This run uses the ASAP7 PDK with modified .lib files. The gates' delay, capacitance and power values were changed, so the results differ from those of the original ASAP7. The other PDK files (.lef, .gds, wire RC) are unchanged.

[src/rtl/filter_pkg.sv]
// Shared widths for the filter and its requantising output stage.
package filter_pkg;
  localparam int FILT_IN_W  = 8;
  localparam int FILT_OUT_W = 17;
  localparam int REQ_OUT_W  = 8;

  // Counter width that stays legal when the modulus is 1.
  function automatic int cnt_w(input int n);
    return (n > 1) ? $clog2(n) : 1;
  endfunction
endpackage

[src/rtl/sync_fifo.sv]
// Single-clock FIFO; pointers carry an extra wrap bit so full/empty decode cleanly.
module sync_fifo #(
  parameter int WIDTH = 8,
  parameter int DEPTH = 4
) (
  input  logic                       clk,
  input  logic                       rst,
  input  logic                       wr_en,
  input  logic [WIDTH-1:0]           wr_data,
  input  logic                       rd_en,
  output logic [WIDTH-1:0]           rd_data,
  output logic                       empty,
  output logic                       full,
  output logic [$clog2(DEPTH+1)-1:0] level
);
  localparam int AW = $clog2(DEPTH);
  localparam int LW = $clog2(DEPTH+1);

  logic [AW:0]      wr_ptr_q, wr_ptr_d, rd_ptr_q, rd_ptr_d;
  logic [LW-1:0]    level_q, level_d;
  logic [WIDTH-1:0] mem_q [DEPTH];
  logic             do_wr, do_rd;

  assign empty = (wr_ptr_q == rd_ptr_q);
  assign full  = (wr_ptr_q[AW] != rd_ptr_q[AW]) && (wr_ptr_q[AW-1:0] == rd_ptr_q[AW-1:0]);

  // A write into a full FIFO still lands when the same edge frees a slot.
  always_comb begin
    do_rd    = rd_en && !empty;
    do_wr    = wr_en && (!full || do_rd);
    wr_ptr_d = wr_ptr_q + (AW+1)'(do_wr);
    rd_ptr_d = rd_ptr_q + (AW+1)'(do_rd);
    level_d  = level_q + LW'(do_wr) - LW'(do_rd);
  end

  always_ff @(posedge clk) begin
    if (rst) begin
      wr_ptr_q <= '0;
      rd_ptr_q <= '0;
      level_q  <= '0;
    end else begin
      wr_ptr_q <= wr_ptr_d;
      rd_ptr_q <= rd_ptr_d;
      level_q  <= level_d;
    end
  end

  always_ff @(posedge clk) begin
    if (do_wr) mem_q[wr_ptr_q[AW-1:0]] <= wr_data;
  end

  assign rd_data = mem_q[rd_ptr_q[AW-1:0]];
  assign level   = level_q;
endmodule

[src/rtl/filter_requant.sv]
// Decimate, round-shift and saturate the filter stream, then buffer it behind valid/ready.
module filter_requant
  import filter_pkg::*;
#(
  parameter int IN_W  = FILT_OUT_W,
  parameter int OUT_W = REQ_OUT_W,
  parameter int SHIFT = 4,
  parameter int DECIM = 2,
  parameter int DEPTH = 4
) (
  input  logic                       clk,
  input  logic                       rst,
  input  logic [IN_W-1:0]            in,
  input  logic                       in_en,
  output logic [OUT_W-1:0]           out,
  output logic                       out_en,
  input  logic                       out_rdy,
  output logic [$clog2(DEPTH+1)-1:0] level,
  output logic                       sat,
  output logic                       ovf
);
  localparam int CW      = cnt_w(DECIM);
  localparam int RND_POS = (SHIFT > 0) ? SHIFT - 1 : 0;
  localparam logic [IN_W:0] RND  = (SHIFT > 0) ? ((IN_W+1)'(1) << RND_POS) : '0;
  localparam logic [IN_W:0] MAXV = {{(IN_W+1-OUT_W){1'b0}}, {OUT_W{1'b1}}};

  logic [CW-1:0]    cnt_q, cnt_d;
  logic             stage_vld_q, stage_vld_d;
  logic [OUT_W-1:0] stage_q, stage_d;
  logic             sat_q, sat_d, ovf_q, ovf_d;
  logic             keep, r_sat, pop;
  logic [IN_W:0]    r;
  logic             fifo_empty, fifo_full;
  logic [OUT_W-1:0] fifo_data;

  always_comb begin
    keep  = in_en && (cnt_q == '0);
    // One extra bit so the rounding add cannot lose its carry at full scale.
    r     = ({1'b0, in} + RND) >> SHIFT;
    r_sat = (r > MAXV);

    cnt_d = cnt_q;
    if (in_en) cnt_d = (cnt_q == CW'(DECIM - 1)) ? '0 : cnt_q + CW'(1);

    stage_vld_d = keep;
    stage_d     = stage_q;
    if (keep) stage_d = r_sat ? '1 : r[OUT_W-1:0];

    // Full implies non-empty, so a pop here always frees the slot.
    pop   = out_rdy && !fifo_empty;
    sat_d = sat_q | (keep & r_sat);
    ovf_d = ovf_q | (stage_vld_q & fifo_full & !pop);
  end

  always_ff @(posedge clk) begin
    if (rst) begin
      cnt_q       <= '0;
      stage_vld_q <= 1'b0;
      stage_q     <= '0;
      sat_q       <= 1'b0;
      ovf_q       <= 1'b0;
    end else begin
      cnt_q       <= cnt_d;
      stage_vld_q <= stage_vld_d;
      stage_q     <= stage_d;
      sat_q       <= sat_d;
      ovf_q       <= ovf_d;
    end
  end

  sync_fifo #(
    .WIDTH (OUT_W),
    .DEPTH (DEPTH)
  ) u_fifo (
    .clk     (clk),
    .rst     (rst),
    .wr_en   (stage_vld_q),
    .wr_data (stage_q),
    .rd_en   (out_rdy),
    .rd_data (fifo_data),
    .empty   (fifo_empty),
    .full    (fifo_full),
    .level   (level)
  );

  assign out_en = !fifo_empty;
  assign out    = fifo_empty ? '0 : fifo_data;
  assign sat    = sat_q;
  assign ovf    = ovf_q;
endmodule

[config.mk]
export PLATFORM = asap7
export DESIGN_NAME = filter_requant
export DESIGN_NICKNAME = d
export VERILOG_FILES = /design/src/rtl/filter_pkg.sv /design/src/rtl/sync_fifo.sv /design/src/rtl/filter_requant.sv
export SDC_FILE = /design/constraint.sdc
export NUM_CORES = 1
export LEC_CHECK = 0
export BUFFER_PORTS_ARGS = -buffer_cell BUFx2_ASAP7_75t_R
export CAP_MARGIN = 20
export CORE_UTILIZATION = 59
export CORNER = TC
export CTS_CLUSTER_SIZE = 20
export DETAILED_ROUTE_END_ITERATION = 8
export GPL_TIMING_DRIVEN = 1
export PLACE_DENSITY = 0.79
export SETUP_SLACK_MARGIN = 20.0
export SKIP_CTS_REPAIR_TIMING = 1
export SLEW_MARGIN = 20
export SYNTH_ARGS = -nofsm -noshare
export SYNTH_HDL_FRONTEND = slang
export SYNTH_SLANG_ARGS = --single-unit
export TC_NLDM_LIB_FILES = /design/modified/asap7sc7p5t_AO_RVT_TT_nldm_211120.lib /design/modified/asap7sc7p5t_INVBUF_RVT_TT_nldm_220122.lib /design/modified/asap7sc7p5t_OA_RVT_TT_nldm_211120.lib /design/modified/asap7sc7p5t_SIMPLE_RVT_TT_nldm_211120.lib /design/modified/asap7sc7p5t_SEQ_RVT_TT_nldm_220123.lib
[constraint.sdc]
# times in ps, capacitances in fF
create_clock -name clk -period 250 [get_ports clk]
set_clock_uncertainty 5 [all_clocks]
set_input_delay 12.5 -clock clk [delete_from_list [all_inputs] [get_ports clk]]
set_output_delay 12.5 -clock clk [all_outputs]
set_load 1 [all_outputs]
[asap7_excerpts/config.mk]
# Excerpt of asap7/config.mk
# A value set with ?= is a default, which the design's own settings replace.
export DONT_USE_CELLS          = *x1p*_ASAP7* *xp*_ASAP7*
export DONT_USE_CELLS          += SDF* ICG*
export IO_PLACER_H             ?= M4
export IO_PLACER_V             ?= M5
export MIN_ROUTING_LAYER       ?= M2
export MIN_CLK_ROUTING_LAYER   ?= M4
export MAX_ROUTING_LAYER       ?= M7
[asap7_excerpts/tech.lef]
# Excerpt of asap7/lef/asap7_tech_1x_201209.lef
LAYER M1
  TYPE ROUTING ;
  DIRECTION VERTICAL ;
  PITCH 0.036 ;
  WIDTH 0.018 ;
END M1
LAYER M2
  TYPE ROUTING ;
  DIRECTION HORIZONTAL ;
  WIDTH 0.018 ;
  PITCH 0.045 0.036 ;
END M2
LAYER M3
  TYPE ROUTING ;
  DIRECTION VERTICAL ;
  PITCH 0.036 ;
  WIDTH 0.018 ;
END M3
LAYER M4
  TYPE ROUTING ;
  DIRECTION HORIZONTAL ;
  PITCH 0.048 ;
  WIDTH 0.024 ;
END M4
LAYER M5
  TYPE ROUTING ;
  DIRECTION VERTICAL ;
  PITCH 0.048 ;
  WIDTH 0.024 ;
END M5
LAYER M6
  TYPE ROUTING ;
  DIRECTION HORIZONTAL ;
  PITCH 0.064 ;
  WIDTH 0.032 ;
END M6
LAYER M7
  TYPE ROUTING ;
  DIRECTION VERTICAL ;
  PITCH 0.064 ;
  WIDTH 0.032 ;
  TYPE ROUTING ;
  DIRECTION VERTICAL ;
END M7
# Excerpt of asap7/lef/asap7sc7p5t_28_R_1x_220121a.lef
SITE asap7sc7p5t
  CLASS CORE ;
  SIZE 0.054 BY 0.270 ;
END asap7sc7p5t
[asap7_excerpts/setRC.tcl]
# Excerpt of asap7/setRC.tcl
# kohm/um and fF/um, for estimates until the routed wires are extracted.
set_layer_rc -layer M2 -resistance 4.62311E-02 -capacitance 1.84542E-01
set_layer_rc -layer M3 -resistance 3.63251E-02 -capacitance 1.53955E-01
set_layer_rc -layer M4 -resistance 2.03083E-02 -capacitance 1.89434E-01
set_layer_rc -layer M5 -resistance 1.93005E-02 -capacitance 1.71593E-01
set_layer_rc -layer M6 -resistance 1.18619E-02 -capacitance 1.76146E-01
set_layer_rc -layer M7 -resistance 1.25311E-02 -capacitance 1.47030E-01
set_wire_rc -signal -resistance 3.23151E-02 -capacitance 1.73323E-01
set_wire_rc -clock -resistance 5.13971E-02 -capacitance 1.44549E-01
[asap7_excerpts/modified/cells.lib]
/* modified .lib (not the original values) */
/* An excerpt, not the whole library; the values are the modified ones that the flow read. It holds,
   for a selection of cell families, the type with the most total area after synthesis of run 1.
   Some cells of the worst setup path after synthesis of run 1 are included. Delay tables are given
   for some arcs of that path, cut to the rows and columns near its slews and loads. Of an arc's
   conditions, only those that set its delay on the path are kept. The other tables are samples, cut
   to their first index points. Units and nominal conditions, the same in each file, are given once.
   Other cells, attributes and tables are omitted. */
/* /design/modified/asap7sc7p5t_AO_RVT_TT_nldm_211120.lib (modified) */
library (asap7sc7p5t_AO_RVT_TT_nldm_211120) {
  delay_model : table_lookup;
  capacitive_load_unit (1,ff);
  leakage_power_unit : "1pW";
  time_unit : "1ps";
  voltage_unit : "1V";
  input_threshold_pct_fall : 50;
  input_threshold_pct_rise : 50;
  nom_voltage : 0.7;
  output_threshold_pct_fall : 50;
  output_threshold_pct_rise : 50;
  slew_lower_threshold_pct_fall : 10;
  slew_lower_threshold_pct_rise : 10;
  slew_upper_threshold_pct_fall : 90;
  slew_upper_threshold_pct_rise : 90;
  lu_table_template (delay_template_7x7_x1) {
    variable_1 : input_net_transition;
    variable_2 : total_output_net_capacitance;
  }
  power_lut_template (power_template_7x7_x1) {
    variable_1 : input_transition_time;
    variable_2 : total_output_net_capacitance;
  }
  cell (AOI21x1_ASAP7_75t_R) {
    area : 0.11664;
    leakage_power () {
      value : 73.6362;
    }
    pin (Y) {
      direction : output;
      function : "(!A1 * !B) + (!A2 * !B)";
      timing () {
        related_pin : "A1";
        timing_sense : negative_unate;
        timing_type : combinational;
        cell_rise (delay_template_7x7_x1) {
          index_1 ("5, 10");
          index_2 ("0.36, 0.72");
          values ( \
            "5.34559, 6.34529", \
            "6.16155, 7.15176" \
          );
        }
      }
      internal_power () {
        related_pin : "B";
        when : "(!A1 * !A2)";
        rise_power (power_template_7x7_x1) {
          index_1 ("5, 10");
          index_2 ("0.36, 0.72, 1.44");
          values ( \
            "0.502241, 0.510056, 0.519592", \
            "0.490866, 0.500586, 0.509379" \
          );
        }
      }
    }
    pin (A1) {
      direction : input;
      capacitance : 1.29052;
      rise_capacitance : 1.27464;
      fall_capacitance : 1.29052;
    }
    pin (A2) {
      direction : input;
      capacitance : 1.11742;
      rise_capacitance : 1.11742;
      fall_capacitance : 1.11646;
    }
    pin (B) {
      direction : input;
      capacitance : 1.31587;
      rise_capacitance : 1.31587;
      fall_capacitance : 1.31358;
    }
  }
}
/* /design/modified/asap7sc7p5t_INVBUF_RVT_TT_nldm_220122.lib (modified) */
library (asap7sc7p5t_INVBUF_RVT_TT_nldm_211120) {
  lu_table_template (delay_template_7x7_x1) {
    variable_1 : input_net_transition;
    variable_2 : total_output_net_capacitance;
  }
  cell (BUFx12f_ASAP7_75t_R) {
    area : 0.26244;
    pin (Y) {
      direction : output;
      function : "A";
      timing () {
        related_pin : "A";
        timing_sense : positive_unate;
        timing_type : combinational;
        cell_fall (delay_template_7x7_x1) {
          index_1 ("10, 20, 40");
          index_2 ("5.76, 11.52");
          values ( \
            "16.3093, 18.4395", \
            "19.4602, 21.5826", \
            "24.8299, 27.0224" \
          );
        }
      }
    }
    pin (A) {
      direction : input;
      capacitance : 2.29602;
      rise_capacitance : 2.29602;
      fall_capacitance : 2.29458;
    }
  }
  cell (BUFx2_ASAP7_75t_R) {
    area : 0.0729;
    leakage_power () {
      value : 98.2267;
    }
    pin (Y) {
      direction : output;
      function : "A";
    }
    pin (A) {
      direction : input;
      capacitance : 0.523593;
      rise_capacitance : 0.523593;
      fall_capacitance : 0.523545;
    }
  }
  cell (INVx1_ASAP7_75t_R) {
    area : 0.04374;
    leakage_power () {
      value : 32.23;
    }
    pin (Y) {
      direction : output;
      function : "!A";
      timing () {
        related_pin : "A";
        timing_sense : negative_unate;
        timing_type : combinational;
        cell_rise (delay_template_7x7_x1) {
          index_1 ("5, 10, 20");
          index_2 ("0.72, 1.44");
          values ( \
            "5.31851, 7.57776", \
            "6.69851, 8.94424", \
            "8.92676, 11.7568" \
          );
        }
      }
    }
    pin (A) {
      direction : input;
      capacitance : 0.551736;
      rise_capacitance : 0.551736;
      fall_capacitance : 0.551486;
    }
  }
}
/* /design/modified/asap7sc7p5t_OA_RVT_TT_nldm_211120.lib (modified) */
library (asap7sc7p5t_OA_RVT_TT_nldm_211120) {
  lu_table_template (delay_template_7x7_x1) {
    variable_1 : input_net_transition;
    variable_2 : total_output_net_capacitance;
  }
  cell (OA211x2_ASAP7_75t_R) {
    area : 0.11664;
    leakage_power () {
      value : 72.8852;
    }
    pin (Y) {
      direction : output;
      function : "(A1 * B * C) + (A2 * B * C)";
      timing () {
        related_pin : "A1";
        timing_sense : positive_unate;
        timing_type : combinational;
        cell_rise (delay_template_7x7_x1) {
          index_1 ("5, 10, 20");
          index_2 ("1.44, 2.88");
          values ( \
            "16.411, 19.0227", \
            "17.29, 19.905", \
            "19.2207, 21.8263" \
          );
        }
      }
    }
    pin (A1) {
      direction : input;
      capacitance : 0.556425;
      rise_capacitance : 0.55076;
      fall_capacitance : 0.556425;
    }
    pin (A2) {
      direction : input;
      capacitance : 0.589275;
      rise_capacitance : 0.588982;
      fall_capacitance : 0.589275;
    }
    pin (B) {
      direction : input;
      capacitance : 0.448946;
      rise_capacitance : 0.448946;
      fall_capacitance : 0.441806;
    }
    pin (C) {
      direction : input;
      capacitance : 0.461078;
      rise_capacitance : 0.461078;
      fall_capacitance : 0.451276;
    }
  }
}
/* /design/modified/asap7sc7p5t_SIMPLE_RVT_TT_nldm_211120.lib (modified) */
library (asap7sc7p5t_SIMPLE_RVT_TT_nldm_211120) {
  lu_table_template (delay_template_7x7_x1) {
    variable_1 : input_net_transition;
    variable_2 : total_output_net_capacitance;
  }
  power_lut_template (power_template_7x7_x1) {
    variable_1 : input_transition_time;
    variable_2 : total_output_net_capacitance;
  }
  cell (AND2x2_ASAP7_75t_R) {
    area : 0.08748;
    pin (Y) {
      direction : output;
      function : "(A * B)";
      timing () {
        related_pin : "B";
        timing_sense : positive_unate;
        timing_type : combinational;
        cell_rise (delay_template_7x7_x1) {
          index_1 ("5, 10");
          index_2 ("1.44, 2.88, 5.76");
          values ( \
            "10.4692, 12.4198, 15.818", \
            "11.3627, 13.3096, 16.6957" \
          );
        }
      }
    }
    pin (A) {
      direction : input;
      capacitance : 0.560658;
      rise_capacitance : 0.560658;
      fall_capacitance : 0.545319;
    }
    pin (B) {
      direction : input;
      capacitance : 0.610534;
      rise_capacitance : 0.610189;
      fall_capacitance : 0.610534;
    }
  }
  cell (AND4x1_ASAP7_75t_R) {
    area : 0.10206;
    leakage_power () {
      value : 57.1192;
    }
    pin (Y) {
      direction : output;
      function : "(A * B * C * D)";
      internal_power () {
        related_pin : "D";
        rise_power (power_template_7x7_x1) {
          index_1 ("5, 10");
          index_2 ("0.72, 1.44");
          values ( \
            "0.110937, 0.114865", \
            "0.107432, 0.111251" \
          );
        }
      }
    }
    pin (A) {
      direction : input;
      capacitance : 0.689759;
      rise_capacitance : 0.688417;
      fall_capacitance : 0.689759;
    }
    pin (B) {
      direction : input;
      capacitance : 0.640924;
      rise_capacitance : 0.640924;
      fall_capacitance : 0.627756;
    }
    pin (C) {
      direction : input;
      capacitance : 0.637193;
      rise_capacitance : 0.637193;
      fall_capacitance : 0.621864;
    }
    pin (D) {
      direction : input;
      capacitance : 0.658624;
      rise_capacitance : 0.658624;
      fall_capacitance : 0.64357;
    }
  }
  cell (FAx1_ASAP7_75t_R) {
    area : 0.20412;
    leakage_power () {
      value : 106.094;
    }
    pin (CON) {
      direction : output;
      function : "(!A * !B) + (!A * !CI) + (!B * !CI)";
      timing () {
        related_pin : "CI";
        timing_sense : negative_unate;
        timing_type : combinational;
        when : "(!A * B)";
        cell_rise (delay_template_7x7_x1) {
          index_1 ("5, 10");
          index_2 ("0.72, 1.44");
          values ( \
            "10.5616, 13.8845", \
            "11.4412, 14.7502" \
          );
        }
      }
    }
    pin (SN) {
      direction : output;
      function : "(A * B * !CI) + (A * !B * CI) + (!A * B * CI) + (!A * !B * !CI)";
    }
    pin (A) {
      direction : input;
      capacitance : 1.99139;
      rise_capacitance : 1.98739;
      fall_capacitance : 1.99139;
    }
    pin (B) {
      direction : input;
      capacitance : 2.17641;
      rise_capacitance : 2.17549;
      fall_capacitance : 2.17641;
    }
    pin (CI) {
      direction : input;
      capacitance : 1.62896;
      rise_capacitance : 1.62661;
      fall_capacitance : 1.62896;
    }
  }
  cell (NAND2x1_ASAP7_75t_R) {
    area : 0.08748;
    leakage_power () {
      value : 87.5861;
    }
    pin (Y) {
      direction : output;
      function : "(!A) + (!B)";
      timing () {
        related_pin : "A";
        timing_sense : negative_unate;
        timing_type : combinational;
        cell_rise (delay_template_7x7_x1) {
          index_1 ("5, 10");
          index_2 ("0.72, 1.44");
          values ( \
            "10.4809, 13.4747", \
            "12.2134, 15.3055" \
          );
        }
      }
    }
    pin (A) {
      direction : input;
      capacitance : 0.881263;
      rise_capacitance : 0.881263;
      fall_capacitance : 0.849034;
    }
    pin (B) {
      direction : input;
      capacitance : 0.881395;
      rise_capacitance : 0.88007;
      fall_capacitance : 0.881395;
    }
  }
  cell (NOR2x1_ASAP7_75t_R) {
    area : 0.08748;
    leakage_power () {
      value : 60.7265;
    }
    pin (Y) {
      direction : output;
      function : "(!A * !B)";
      timing () {
        related_pin : "A";
        timing_sense : negative_unate;
        timing_type : combinational;
        cell_rise (delay_template_7x7_x1) {
          index_1 ("5, 10");
          index_2 ("0.72, 1.44, 2.88");
          values ( \
            "8.07165, 10.5117, 15.3186", \
            "9.37932, 11.8386, 16.6705" \
          );
        }
      }
    }
    pin (A) {
      direction : input;
      capacitance : 0.901224;
      rise_capacitance : 0.867369;
      fall_capacitance : 0.901224;
    }
    pin (B) {
      direction : input;
      capacitance : 0.915462;
      rise_capacitance : 0.915462;
      fall_capacitance : 0.913239;
    }
  }
  cell (OR4x1_ASAP7_75t_R) {
    area : 0.10206;
    leakage_power () {
      value : 48.8548;
    }
    pin (Y) {
      direction : output;
      function : "(A) + (B) + (C) + (D)";
      timing () {
        related_pin : "C";
        timing_sense : positive_unate;
        timing_type : combinational;
        cell_fall (delay_template_7x7_x1) {
          index_1 ("5, 10");
          index_2 ("1.44, 2.88, 5.76");
          values ( \
            "23.2215, 27.0588, 33.4585", \
            "23.8338, 27.6658, 34.0659" \
          );
        }
      }
    }
    pin (A) {
      direction : input;
      capacitance : 0.757142;
      rise_capacitance : 0.757142;
      fall_capacitance : 0.752472;
    }
    pin (B) {
      direction : input;
      capacitance : 0.700856;
      rise_capacitance : 0.687164;
      fall_capacitance : 0.700856;
    }
    pin (C) {
      direction : input;
      capacitance : 0.695677;
      rise_capacitance : 0.682027;
      fall_capacitance : 0.695677;
    }
    pin (D) {
      direction : input;
      capacitance : 0.720385;
      rise_capacitance : 0.704586;
      fall_capacitance : 0.720385;
    }
  }
  cell (XNOR2x2_ASAP7_75t_R) {
    area : 0.16038;
    pin (Y) {
      direction : output;
      function : "(A * B) + (!A * !B)";
      timing () {
        related_pin : "B";
        timing_sense : negative_unate;
        timing_type : combinational;
        when : "!A";
        cell_rise (delay_template_7x7_x1) {
          index_1 ("5, 10, 20");
          index_2 ("1.44, 2.88");
          values ( \
            "15.5105, 17.3269", \
            "16.3556, 18.1598", \
            "17.9972, 19.8151" \
          );
        }
      }
    }
    pin (A) {
      direction : input;
      capacitance : 0.885116;
      rise_capacitance : 0.881238;
      fall_capacitance : 0.885116;
    }
    pin (B) {
      direction : input;
      capacitance : 0.855717;
      rise_capacitance : 0.855717;
      fall_capacitance : 0.760551;
    }
  }
  cell (XOR2x2_ASAP7_75t_R) {
    area : 0.16038;
    leakage_power () {
      value : 143.577;
    }
    pin (Y) {
      direction : output;
      function : "(A * !B) + (!A * B)";
    }
    pin (A) {
      direction : input;
      capacitance : 0.837962;
      rise_capacitance : 0.763624;
      fall_capacitance : 0.837962;
    }
    pin (B) {
      direction : input;
      capacitance : 0.884548;
      rise_capacitance : 0.884548;
      fall_capacitance : 0.877547;
    }
  }
}
/* /design/modified/asap7sc7p5t_SEQ_RVT_TT_nldm_220123.lib (modified) */
library (asap7sc7p5t_SEQ_RVT_TT_nldm_220123) {
  lu_table_template (delay_template_7x7) {
    variable_1 : input_net_transition;
    variable_2 : total_output_net_capacitance;
  }
  power_lut_template (passive_power_template_7x1) {
    variable_1 : input_transition_time;
  }
  cell (DFFHQNx1_ASAP7_75t_R) {
    area : 0.2916;
    leakage_power () {
      value : 160.816;
    }
    pin (QN) {
      direction : output;
      function : "IQN";
      timing () {
        related_pin : "CLK";
        timing_sense : non_unate;
        timing_type : rising_edge;
        cell_fall (delay_template_7x7) {
          index_1 ("5, 10, 20");
          index_2 ("0.72, 1.44, 2.88, 5.76");
          values ( \
            "24.5141, 27.3397, 31.8302, 38.5404", \
            "25.4531, 28.2779, 32.7689, 39.4793", \
            "27.2196, 30.0453, 34.5353, 41.2474" \
          );
        }
      }
    }
    pin (CLK) {
      direction : input;
      capacitance : 0.583925;
      rise_capacitance : 0.583594;
      fall_capacitance : 0.583925;
      internal_power () {
        when : "(!D * !QN)";
        fall_power (passive_power_template_7x1) {
          index_1 ("5, 10");
          values ( \
            "0.688604, 0.684486" \
          );
        }
      }
    }
    pin (D) {
      direction : input;
      capacitance : 0.687351;
      rise_capacitance : 0.687351;
      fall_capacitance : 0.683518;
    }
    ff (IQN,IQNN) {
      clocked_on : "CLK";
      next_state : "!D";
    }
  }
}
Results with the modified .lib:
[Yosys cells after proc, flatten, opt, wreduce, memory -nomap -nowiden]
Memories as Yosys holds them, arrays and structs flattened. A register that Yosys moved wholly into a read port is not among the register bits.
Index checks and enable logic that the tools add are counted.
Cells by class
  add/subtract/negate cells: 6
  $lt $le $gt $ge: 1
  eq/ne operators: 3
  mux-type cells: 6
  bitwise operators: 6
  reductions and logical operators: 8
Operator list (count)
  17-bit by 4-bit adder with 18-bit output (second input constant): 1
  8-bit two-way mux: 2
  14-bit by 8-bit greater-than comparator with 1-bit output (second input constant): 1
  3-bit by 1-bit adder with 3-bit output: 3
  1-bit logical AND: 4
  1-bit bitwise AND: 3
  3-bit equality test: 1
  1-bit zero test: 3
  1-bit two-way mux: 3
  3-bit by 1-bit subtractor with 3-bit output: 1
  2-bit equality test: 1
  2-bit two-way mux: 1
  1-bit bitwise OR: 2
  1-bit adder (second input constant): 1
  1-bit logical OR: 1
  1-bit != test: 1
  1-bit NOT: 1
Word-level totals
  bits in registers: 21
  RAM bits: 32
  bits of input ports: 21
  memories: 1
Memory list
  u_fifo.mem_q: depth 4, width 8, rd ports 1, clocked after memory_dff 1, wr ports 1, line sync_fifo.sv:21  | logic [WIDTH-1:0] mem_q [DEPTH];

[Longest topological paths before layout]
Gate-level depths: netlist of run 1.
  word-level depth: 7
  gate-level depth with buffers: 9
  depth with buffers taken out: 8

[Cells and area by module]
A second synthesis of run 1 with hierarchy kept.
Unflattened totals
  cells, all modules: 334
  area, all modules: 41.524 µm²
Modules (own cells, without submodules)
  sync_fifo: times used 1, cells an instance 260, area each 31.391 µm², sequential area each 11.956 µm²
  filter_requant: times used 1, cells an instance 74, area each 10.133 µm², sequential area each 3.499 µm²

[Worst setup path before layout of run 1]
No wires, ideal clock.
  path type: register -> register
  start point: reg u_fifo.wr_ptr_q[1]
  end point: reg u_fifo.level_q[2] (netlist: u_fifo.level[2])
  setup time: 6.0 ps
  arrival time: 191.0 ps
  path slack: 48.1 ps
  cell stages (with the launch flop): 10
  clock period less this slack: 201.9 ps
  cells stage by stage: DFFHQNx1 BUFx12f XOR2x2 OR4x1 BUFx3 AND3x1 FAx1 XNOR2x2 XNOR2x2 AND2x2
Between the ends
  word-level cells in the longest chain between the ends: 7
RTL lines
  start: declaration: line sync_fifo.sv:19  | logic [AW:0] wr_ptr_q, wr_ptr_d, rd_ptr_q, rd_ptr_d;
  start signal: assignment: line sync_fifo.sv:42  | wr_ptr_q <= wr_ptr_d;
  3-bit equality test / 2-bit equality test (equally long branches): line sync_fifo.sv:24, sync_fifo.sv:25
  1-bit zero test / 1-bit logical AND (equally long branches): line sync_fifo.sv:29, sync_fifo.sv:25
  1-bit logical AND / 1-bit zero test (equally long branches): line sync_fifo.sv:29, sync_fifo.sv:30
  1-bit logical OR: line sync_fifo.sv:30  | do_wr = wr_en && (!full || do_rd);
  1-bit logical AND: line sync_fifo.sv:30
  3-bit by 1-bit adder with 3-bit output: line sync_fifo.sv:33  | level_d = level_q + LW'(do_wr) - LW'(do_rd);
  3-bit by 1-bit subtractor with 3-bit output *: line sync_fifo.sv:33
  end signal: assignment: line sync_fifo.sv:44  | level_q <= level_d;
  end: declaration: line sync_fifo.sv:20  | logic [LW-1:0] level_q, level_d;
Every way passes the cells marked *; elsewhere a longest branch is shown, timed or not.
A chain may end at the register's enable or synchronous reset.

[Worst setup path after layout of run 1]
  start point: reg u_fifo.rd_ptr_q[1]
  end point: out out[4]
Between the ends
  word-level cells in the longest chain between the ends: 2
RTL lines
  start: declaration: line sync_fifo.sv:19
  start signal: assignment: line sync_fifo.sv:43  | rd_ptr_q <= rd_ptr_d;
  3-bit equality test: line sync_fifo.sv:24  | assign empty = (wr_ptr_q == rd_ptr_q);
  8-bit two-way mux: line filter_requant.sv:87  | assign out = fifo_empty ? '0 : fifo_data;
  end: declaration: line filter_requant.sv:15  | output logic [OUT_W-1:0] out,
No other way between the ends.

[Cells and area after synthesis of run 1, for the excerpt's cell types]
Cells by type
  DFFHQNx1: count 53, area 15.455 µm²
  AOI21x1: count 37, area 4.316 µm²
  AND4x1: count 27, area 2.756 µm²
  OA211x2: count 21, area 2.449 µm²
  NAND2x1: count 20, area 1.750 µm²
  INVx1: count 34, area 1.487 µm²
  XOR2x2: count 7, area 1.123 µm²
  BUFx2: count 13, area 0.948 µm²
  OR4x1: count 9, area 0.919 µm²
  XNOR2x2: count 5, area 0.802 µm²
  AND2x2: count 9, area 0.787 µm²
  BUFx12f: count 2, area 0.525 µm²
  NOR2x1: count 6, area 0.525 µm²
  FAx1: count 1, area 0.204 µm²
  types not in the excerpt (19): count 68, area 7.640 µm²
  all cells: count 312, area 41.684 µm²

[Worst setup path after synthesis of run 1, arc by arc]
No wires, ideal clock.
Launch
  path type: register -> register
  clock arrival at the launching flip-flop: 0.0 ps
Arcs
  DFFHQNx1: pins CLK->QN, edges rise->fall, input slew 0.0 ps, load 2.29 fF, arc delay 29.1 ps
  BUFx12f: pins A->Y, edges fall->fall, input slew 16.7 ps, load 6.68 fF, arc delay 18.8 ps
  XOR2x2: pins A->Y, edges fall->fall, input slew 8.3 ps, load 2.41 fF, arc delay 16.2 ps
  OR4x1: pins C->Y, edges fall->fall, input slew 8.3 ps, load 5.00 fF, arc delay 32.2 ps
  BUFx3: pins A->Y, edges fall->fall, input slew 24.5 ps, load 6.22 fF, arc delay 27.0 ps
  AND3x1: pins B->Y, edges fall->fall, input slew 16.8 ps, load 1.63 fF, arc delay 11.9 ps
  FAx1: pins CI->CON, edges fall->rise, input slew 7.7 ps, load 0.86 fF, arc delay 11.7 ps
  XNOR2x2: pins B->Y, edges rise->fall, input slew 21.2 ps, load 0.76 fF, arc delay 20.2 ps
  XNOR2x2: pins B->Y, edges fall->rise, input slew 5.3 ps, load 0.61 fF, arc delay 14.5 ps
  AND2x2: pins B->Y, edges rise->rise, input slew 5.0 ps, load 0.69 fF, arc delay 9.5 ps
End of the path
  arrival time: 191.0 ps
  required time: 239.0 ps
  path slack: 48.1 ps

Results with the modified .lib:
==> PnR_summary.wiki, run 1 <==
{| class="wikitable"
! Metric !! Value
|-
| Result of the run || finished, final reports clean
|-
| First-pass GRT wire length || 1.12 mm
|-
| Main combinational cell family by area after synthesis || compound AO/OA/AOI/OAI gates
|-
| Final non-filler cell area || 46.1 sq um
|-
| Share of the yosys chip area belonging to registers || 37.1%
|-
| Relative slew slack || 65.6%
|-
| Average cell area after synthesis || 0.134 sq um
|-
| FMAX || 4.56 GHz
|-
| Count of cell types in the netlist || 33
|-
| RR Startpoint || u_fifo.rd_ptr_q[0]
|-
| Area fraction of the dominant cell type after synthesis || 37.1%
|-
| Power density over the cells || 19,000 nW/um^2
|-
| Kind of launch point of the worst setup path || flop
|-
| Maximum count of clock buffers along a single path || 2
|-
| Clk sink count || 53
|-
| Total via count after detailed routing || 2,772
|-
| Placed Instances || 383
|-
| Number of inserted filler cells in the final layout || 359
|-
| Non-filler cells in the finished layout || 417
|-
| Sum of overflow across all layers after global routing || 0
|-
| Post-Synthesis Cell Area || 41.7 sq um
|-
| Synthesized-area fraction occupied by xor and xnor cells || 5.46%
|-
| Crit end category || output pin
|-
| CTS tree || built
|-
| Global placement routability congestion || 0.510
|-
| Register bit total from synthesis || 53
|-
| Net Sw Power || 0.228 mW
|-
| Leakage component of the power || 25.1 nW
|-
| Root buffer cell || BUFx2_ASAP7_75t_R
|-
| Data arrival time at the worst-slack endpoint || 202 ps
|-
| Placement Setup Slack || 57.4 ps
|-
| Final TNS setup || 0 ps
|-
| Area Growth Syn to Fin || 10.5%
|-
| Worst EP required || 233 ps
|-
| Switching portion of total power || 26.1%
|-
| Peak supply drop || 0.00439 V
|-
| Row Count || 30
|-
| Pin count of the biggest net entering global routing || 34
|-
| Combinational group share of total power || 33.8%
|-
| Dpl hpwl || 495 microns
|-
| Number of global-route vias before repair || 2,533
|-
| Share of cells above drive strength 1 || 38.1%
|-
| Setup slack of the critical path after layout || 30.7 ps
|-
| Count of TritonRoute iterations in the first routing pass || 4
|-
| Initial standard-cell utilization of the core || 61.5%
|-
| CP startpoint || u_fifo.rd_ptr_q[1]
|-
| DIE HEIGHT || 10.4 microns
|-
| Synthesized-area fraction occupied by adder cells || 0.490%
|-
| Number of violations reported at the end of detailed-routing iteration 0 || 60
|-
| Total wirelength of the detailed-routed design || 671 microns
|-
| Count of unresolved DRC violations after routing || 0
|-
| Area post-placement || 43.5 sq um
|-
| Final Hold Vio Count || 0
|-
| Area enclosed by the die boundary || 108 sq um
|-
| RSZ-0062 raised after global routing || no
|-
| Number of setup violations in the final report || 0
|-
| Top-level port count || 35
|-
| Core Area || 67.8 sq um
|-
| Clock-pin slew on the worst setup and hold paths || 50 ps
|-
| Per-cell via count in the routed design || 6.65
|-
| Compound-cell area share of the yosys netlist || 25.5%
|-
| Wirelength per Cell || 1.61 microns
|-
| Total Nets Final || 378
|-
| Number of buffers inserted during clock tree synthesis || 5
|-
| Internal power summed over all cells || 0.645 mW
|-
| Post-route fraction of the period consumed by the critical path || 87.7%
|-
| Critical path peak fanout || 33
|-
| Max-Cap Viols || 0
|-
| Total global routing track utilization || 7.74%
|-
| Insertion delay to the later sink of the worst-skew pair || 55 ps
|-
| Number of nets in the synthesized netlist || 334
|-
| Synthesis Warnings || 1
|-
| Horiz. Die Dim || 10.4 microns
|-
| N_diodes || 0
|-
| H-tree lvl count || 2
|-
| Cell types with the largest area share after synthesis || DFFHQNx1_ASAP7_75t_R 37%, AOI21x1_ASAP7_75t_R 10%, AND4x1_ASAP7_75t_R 6.6%, OA211x2_ASAP7_75t_R 5.9%, OA21x2_ASAP7_75t_R 4.4%
|-
| Shortest period the worst path allows || 219 ps
|-
| Cell count after synthesis || 312
|-
| Seq pwr share || 49.3%
|-
| Type of the tightest min-delay check || input pin to flop
|-
| Hold path startpoint || in[3]
|-
| Simple-gate portion of the synthesized area || 22.0%
|-
| Max-slew violation count || 0
|-
| Post-synth top area cell || DFFHQNx1_ASAP7_75t_R
|-
| Clock group share of total power || 16.9%
|-
| Remaining number of nets flagged by the antenna check after routing || 0
|-
| Slew at the pin with the worst max-slew slack || 110 ps
|-
| IO buf count || 31
|-
| Worst setup path category || flop to output pin
|}
-- registers in the layout (all words and copies together) (netlist names) --
name,cells
cnt_q,1
ovf,1
sat,1
stage_q,8
stage_vld_q,1
u_fifo.level,3
u_fifo.mem_q,32
u_fifo.rd_ptr_q,3
u_fifo.wr_ptr_q,3
-- Yosys cell counts, drive strengths merged --
master and instances:
OR2 2, AOI221 2, XOR2 7, AND5 1
FA 1, XNOR2 7, BUF 23, AOI22 1
NAND2 20, OR4 10, NOR2 7, OR5 1
OA211 21, AO21 5, OAI21 2, OA21 18
AND2 9, AND4 27, AND3 10, AOI21 37
AO32 1, DFFHQN 53, OA31 2, INV 34
OR3 10, AO31 1
-- power by group through the flow --
stage          combinational (mW)  clock (mW)  sequential (mW)
2_1_floorplan               0.251           0            0.433
3_3_place_gp                0.281           0            0.443
3_5_place_dp                0.283           0            0.444
4_1_cts                     0.283       0.149            0.430
5_1_grt                     0.306       0.156            0.434
6_report                    0.295       0.148            0.430
-- logic make-up after synthesis --
kind of cell | after synthesis
buffers and inverters | 57
xor gates and xnor gates | 14
adders and majority gates | 1
AOI/OAI and AO/OA | 90
and+or+nand+nor | 97
DFF | 53
-- cell type report --
class,instances,area (sq um),area share (%)
clock inverters,3,0.262,0.570
multi-input cells,202,22.2,48.3
well taps,60,1.75,3.80
inverters,34,1.49,3.23
flip-flops and latches,53,15.5,33.6
clock buffers,5,0.365,0.791
repair buffers,60,4.48,9.72
-- placed cells by master, fill, tap and decap left out, types with 7 or more instances in the layout --
| master | n |
|---|---|
| BUFx2_ASAP7_75t_R | 62 |
| DFFHQNx1_ASAP7_75t_R | 52 |
| AOI21x1_ASAP7_75t_R | 37 |
| INVx1_ASAP7_75t_R | 34 |
| AND4x1_ASAP7_75t_R | 27 |
| OA211x2_ASAP7_75t_R | 21 |
| NAND2x1_ASAP7_75t_R | 20 |
| OA21x2_ASAP7_75t_R | 18 |
| OR3x1_ASAP7_75t_R | 10 |
| AND3x1_ASAP7_75t_R | 10 |
| OR4x1_ASAP7_75t_R | 9 |
| AND2x2_ASAP7_75t_R | 9 |
| XOR2x2_ASAP7_75t_R | 7 |
-- per-stage QoR --
| step | total power [mW] | util, % | hold slack, ps |
|---|---|---|---|
| 4_1_cts | 0.862 | 65.0 | -27.2 |
| 5_1_grt | 0.896 | 67.9 | 1.15 |
| 3_5_place_dp | 0.727 | 64.1 | 23.7 |
| 2_1_floorplan | 0.684 | - | 19.7 |
| 3_3_place_gp | 0.724 | 64.1 | 23.6 |
| 6_report | 0.873 | 67.9 | 2.11 |
-- path summary, 6_finish.rpt --
| check | slack (ps) | cells after the start | end |
|---|---|---|---|
| min reg2reg | 22 | 1 | u_fifo.mem_q[2][6] |
| min | 2 | 5 | stage_q[1] |
| max reg2reg | 53 | 8 | u_fifo.level[2] |
| max | 31 | 5 | out[4] |
-- per-layer routing --
layer | wire [microns] | up-vias | track usage, %
M2 | 271 | 1477 | 17.6
M7 | 0 | - | 0
M5 | 10 | 0 | 1.77
M3 | 335 | 102 | 15.5
M1 | - | 1181 | -
M4 | 53 | 12 | 2.77
M6 | 0 | 0 | 0
-- critical path, stage by stage (launching register included) --
cell	delay, ps
DFFHQNx1_ASAP7_75t_R	42
BUFx6f_ASAP7_75t_R	33
NAND2x1_ASAP7_75t_R	12
OA211x2_ASAP7_75t_R	23
OA21x2_ASAP7_75t_R	14
BUFx2_ASAP7_75t_R	16
Note: power is estimated with default switching activity, not from simulation.
==> inputs of run 2 (changes only) <==
--- a/config.mk
+++ b/config.mk
@@ -7,12 +7,12 @@
 export LEC_CHECK = 0
 export BUFFER_PORTS_ARGS = -buffer_cell BUFx2_ASAP7_75t_R
 export CAP_MARGIN = 20
-export CORE_UTILIZATION = 59
+export CORE_UTILIZATION = 40
 export CORNER = TC
 export CTS_CLUSTER_SIZE = 20
 export DETAILED_ROUTE_END_ITERATION = 8
 export GPL_TIMING_DRIVEN = 1
-export PLACE_DENSITY = 0.79
+export PLACE_DENSITY = 0.57
 export SETUP_SLACK_MARGIN = 20.0
 export SKIP_CTS_REPAIR_TIMING = 1
 export SLEW_MARGIN = 20
Results with the modified .lib:
==> run 2 against run 1 <==
  * Clock power about the same
  * First-iteration DRC count decreased by 20%
  * Combinational power about the same
  * Via count increased by 0.25%
  * Global-route usage decreased by 1.7 points
  * Critical endpoint is now out[6]
  * Highest routed layer unchanged
==> PnR_summary.wiki, run 2 (same netlist as run 1, synthesis figures left out) <==
{| class="wikitable"
! Metric !! Value
|-
| Result of the run || finished, final reports clean
|-
| Data arrival time at the worst-slack endpoint || 202 ps
|-
| Root buffer cell || BUFx2_ASAP7_75t_R
|-
| Insertion delay to the later sink of the worst-skew pair || 56 ps
|-
| Post-route fraction of the period consumed by the critical path || 87.7%
|-
| Placement Setup Slack || 56.9 ps
|-
| Peak supply drop || 0.00516 V
|-
| Shortest period the worst path allows || 219 ps
|-
| H-tree lvl count || 2
|-
| Total wirelength of the detailed-routed design || 713 microns
|-
| Core Area || 101 sq um
|-
| Crit end category || output pin
|-
| Leading cell type in the layout, fill and taps excluded || BUFx2_ASAP7_75t_R
|-
| Count of unresolved DRC violations after routing || 0
|-
| Share of cells above drive strength 1 || 37.9%
|-
| Worst hold margin || 5.48 ps
|-
| Top-level port count || 35
|-
| CTS tree || built
|-
| Area enclosed by the die boundary || 149 sq um
|-
| Number of global-route vias before repair || 2,502
|-
| Worst setup path category || flop to output pin
|-
| Per-cell via count in the routed design || 6.46
|-
| Relative slew slack || 65.7%
|-
| N_diodes || 0
|-
| Final TNS setup || 0 ps
|-
| Total via count after detailed routing || 2,779
|-
| Total Nets Final || 377
|-
| Clock-pin slew on the worst setup and hold paths || 50 ps
|-
| Horiz. Die Dim || 12.2 microns
|-
| Max-slew violation count || 0
|-
| Kind of launch point of the worst setup path || flop
|-
| Post-layout utilization of the core || 45.8%
|-
| Dpl hpwl || 525 microns
|-
| Critical path peak fanout || 33
|-
| Number of buffers inserted during clock tree synthesis || 5
|-
| FMAX || 4.56 GHz
|-
| Type of the tightest min-delay check || input pin to flop
|-
| Setup slack of the critical path after layout || 30.9 ps
|-
| Count of TritonRoute iterations in the first routing pass || 2
|-
| Final Hold Vio Count || 0
|-
| DIE HEIGHT || 12.2 microns
|-
| First-pass GRT wire length || 1.17 mm
|-
| Clk sink count || 53
|-
| Leakage component of the power || 25.2 nW
|-
| Slew at the pin with the worst max-slew slack || 110 ps
|-
| Sum of overflow across all layers after global routing || 0
|-
| Number of flip-flops under the largest register name || 32
|-
| Number of setup violations in the final report || 0
|-
| Area Growth Syn to Fin || 11.5%
|-
| Total global routing track utilization || 6.02%
|-
| RSZ-0062 raised after global routing || no
|-
| Global placement routability congestion || 0.543
|-
| Maximum count of clock buffers along a single path || 2
|-
| Most used cells in the layout excluding fill and tap cells || 61 x BUFx2_ASAP7_75t_R, 52 x DFFHQNx1_ASAP7_75t_R, 37 x AOI21x1_ASAP7_75t_R
|-
| Remaining number of nets flagged by the antenna check after routing || 0
|-
| Number of violations reported at the end of detailed-routing iteration 0 || 48
|-
| Number of inserted filler cells in the final layout || 557
|-
| Initial standard-cell utilization of the core || 41.1%
|-
| Power density over the cells || 18,800 nW/um^2
|-
| Max-Cap Viols || 0
|-
| Worst EP required || 233 ps
|-
| Pin count of the biggest net entering global routing || 34
|-
| Row Count || 37
|-
| IO buf count || 31
|-
| Wirelength per Cell || 1.66 microns
|}
## run 2: cell types whose count changed in the layout (fill, tap and decap cells not counted)
cell,delta
BUFx10_ASAP7_75t_R,+1
BUFx2_ASAP7_75t_R,-1
BUFx6f_ASAP7_75t_R,-1
INVx1_ASAP7_75t_R,+1
INVx3_ASAP7_75t_R,-1
INVx6_ASAP7_75t_R,-1
INVx8_ASAP7_75t_R,+1
OR3x1_ASAP7_75t_R,-1
OR3x2_ASAP7_75t_R,+1
## run 2: cell type report
cell class                      instances  area (sq um)  share of cell area (%)
Multi-Input combinational cell        202          22.3                    47.9
Sequential cell                        53          15.5                    33.3
Timing Repair Buffer                   59          4.46                    9.60
Tap cell                               74          2.16                    4.64
Inverter                               34          1.49                    3.20
Clock buffer                            5         0.365                   0.784
Clock inverter                          3         0.262                   0.565
## run 2: worst paths after layout
path / startpoint / end / cells after the start / slack, ps
worst min-delay path: out_rdy / u_fifo.rd_ptr_q[1] / 5 / 5
worst max register to register: u_fifo.rd_ptr_q[0] / u_fifo.level[2] / 8 / 53
worst min register to register: u_fifo.mem_q[2][5] / u_fifo.mem_q[2][5] / 1 / 22
worst max-delay path: u_fifo.rd_ptr_q[1] / out[6] / 5 / 31
## run 2: metrics by stage
stage,instances,power (mW),area (sq um)
final,430,0.876,46.5
after global routing,430,0.903,46.5
after CTS,405,0.867,44.5
after floorplan,312,0.684,41.7
after detailed placement,397,0.728,43.9
after global placement,397,0.726,43.9
## run 2: critical path, stage by stage (launching register included)
cell and delay, ps:
DFFHQNx1_ASAP7_75t_R 42, BUFx10_ASAP7_75t_R 32, NAND2x1_ASAP7_75t_R 12, OA211x2_ASAP7_75t_R 23
OA21x2_ASAP7_75t_R 14, BUFx2_ASAP7_75t_R 16
## run 2: report_power, final
group	internal, mW	leakage (nW)	total (mW)	switching, mW
registers	0.384	8.33	0.430	0.0457
clock network	0.0546	0.439	0.150	0.0951
logic	0.208	16.5	0.296	0.0882
## run 2: layer usage
metal	GRT usage (%)	wire length, microns	up-vias
M1	-	-	1179
M2	14.9	330	1510
M3	10.6	319	76
M4	2.46	46	14
M5	1.77	15	0
M6	0	0	0
M7	0	0	-
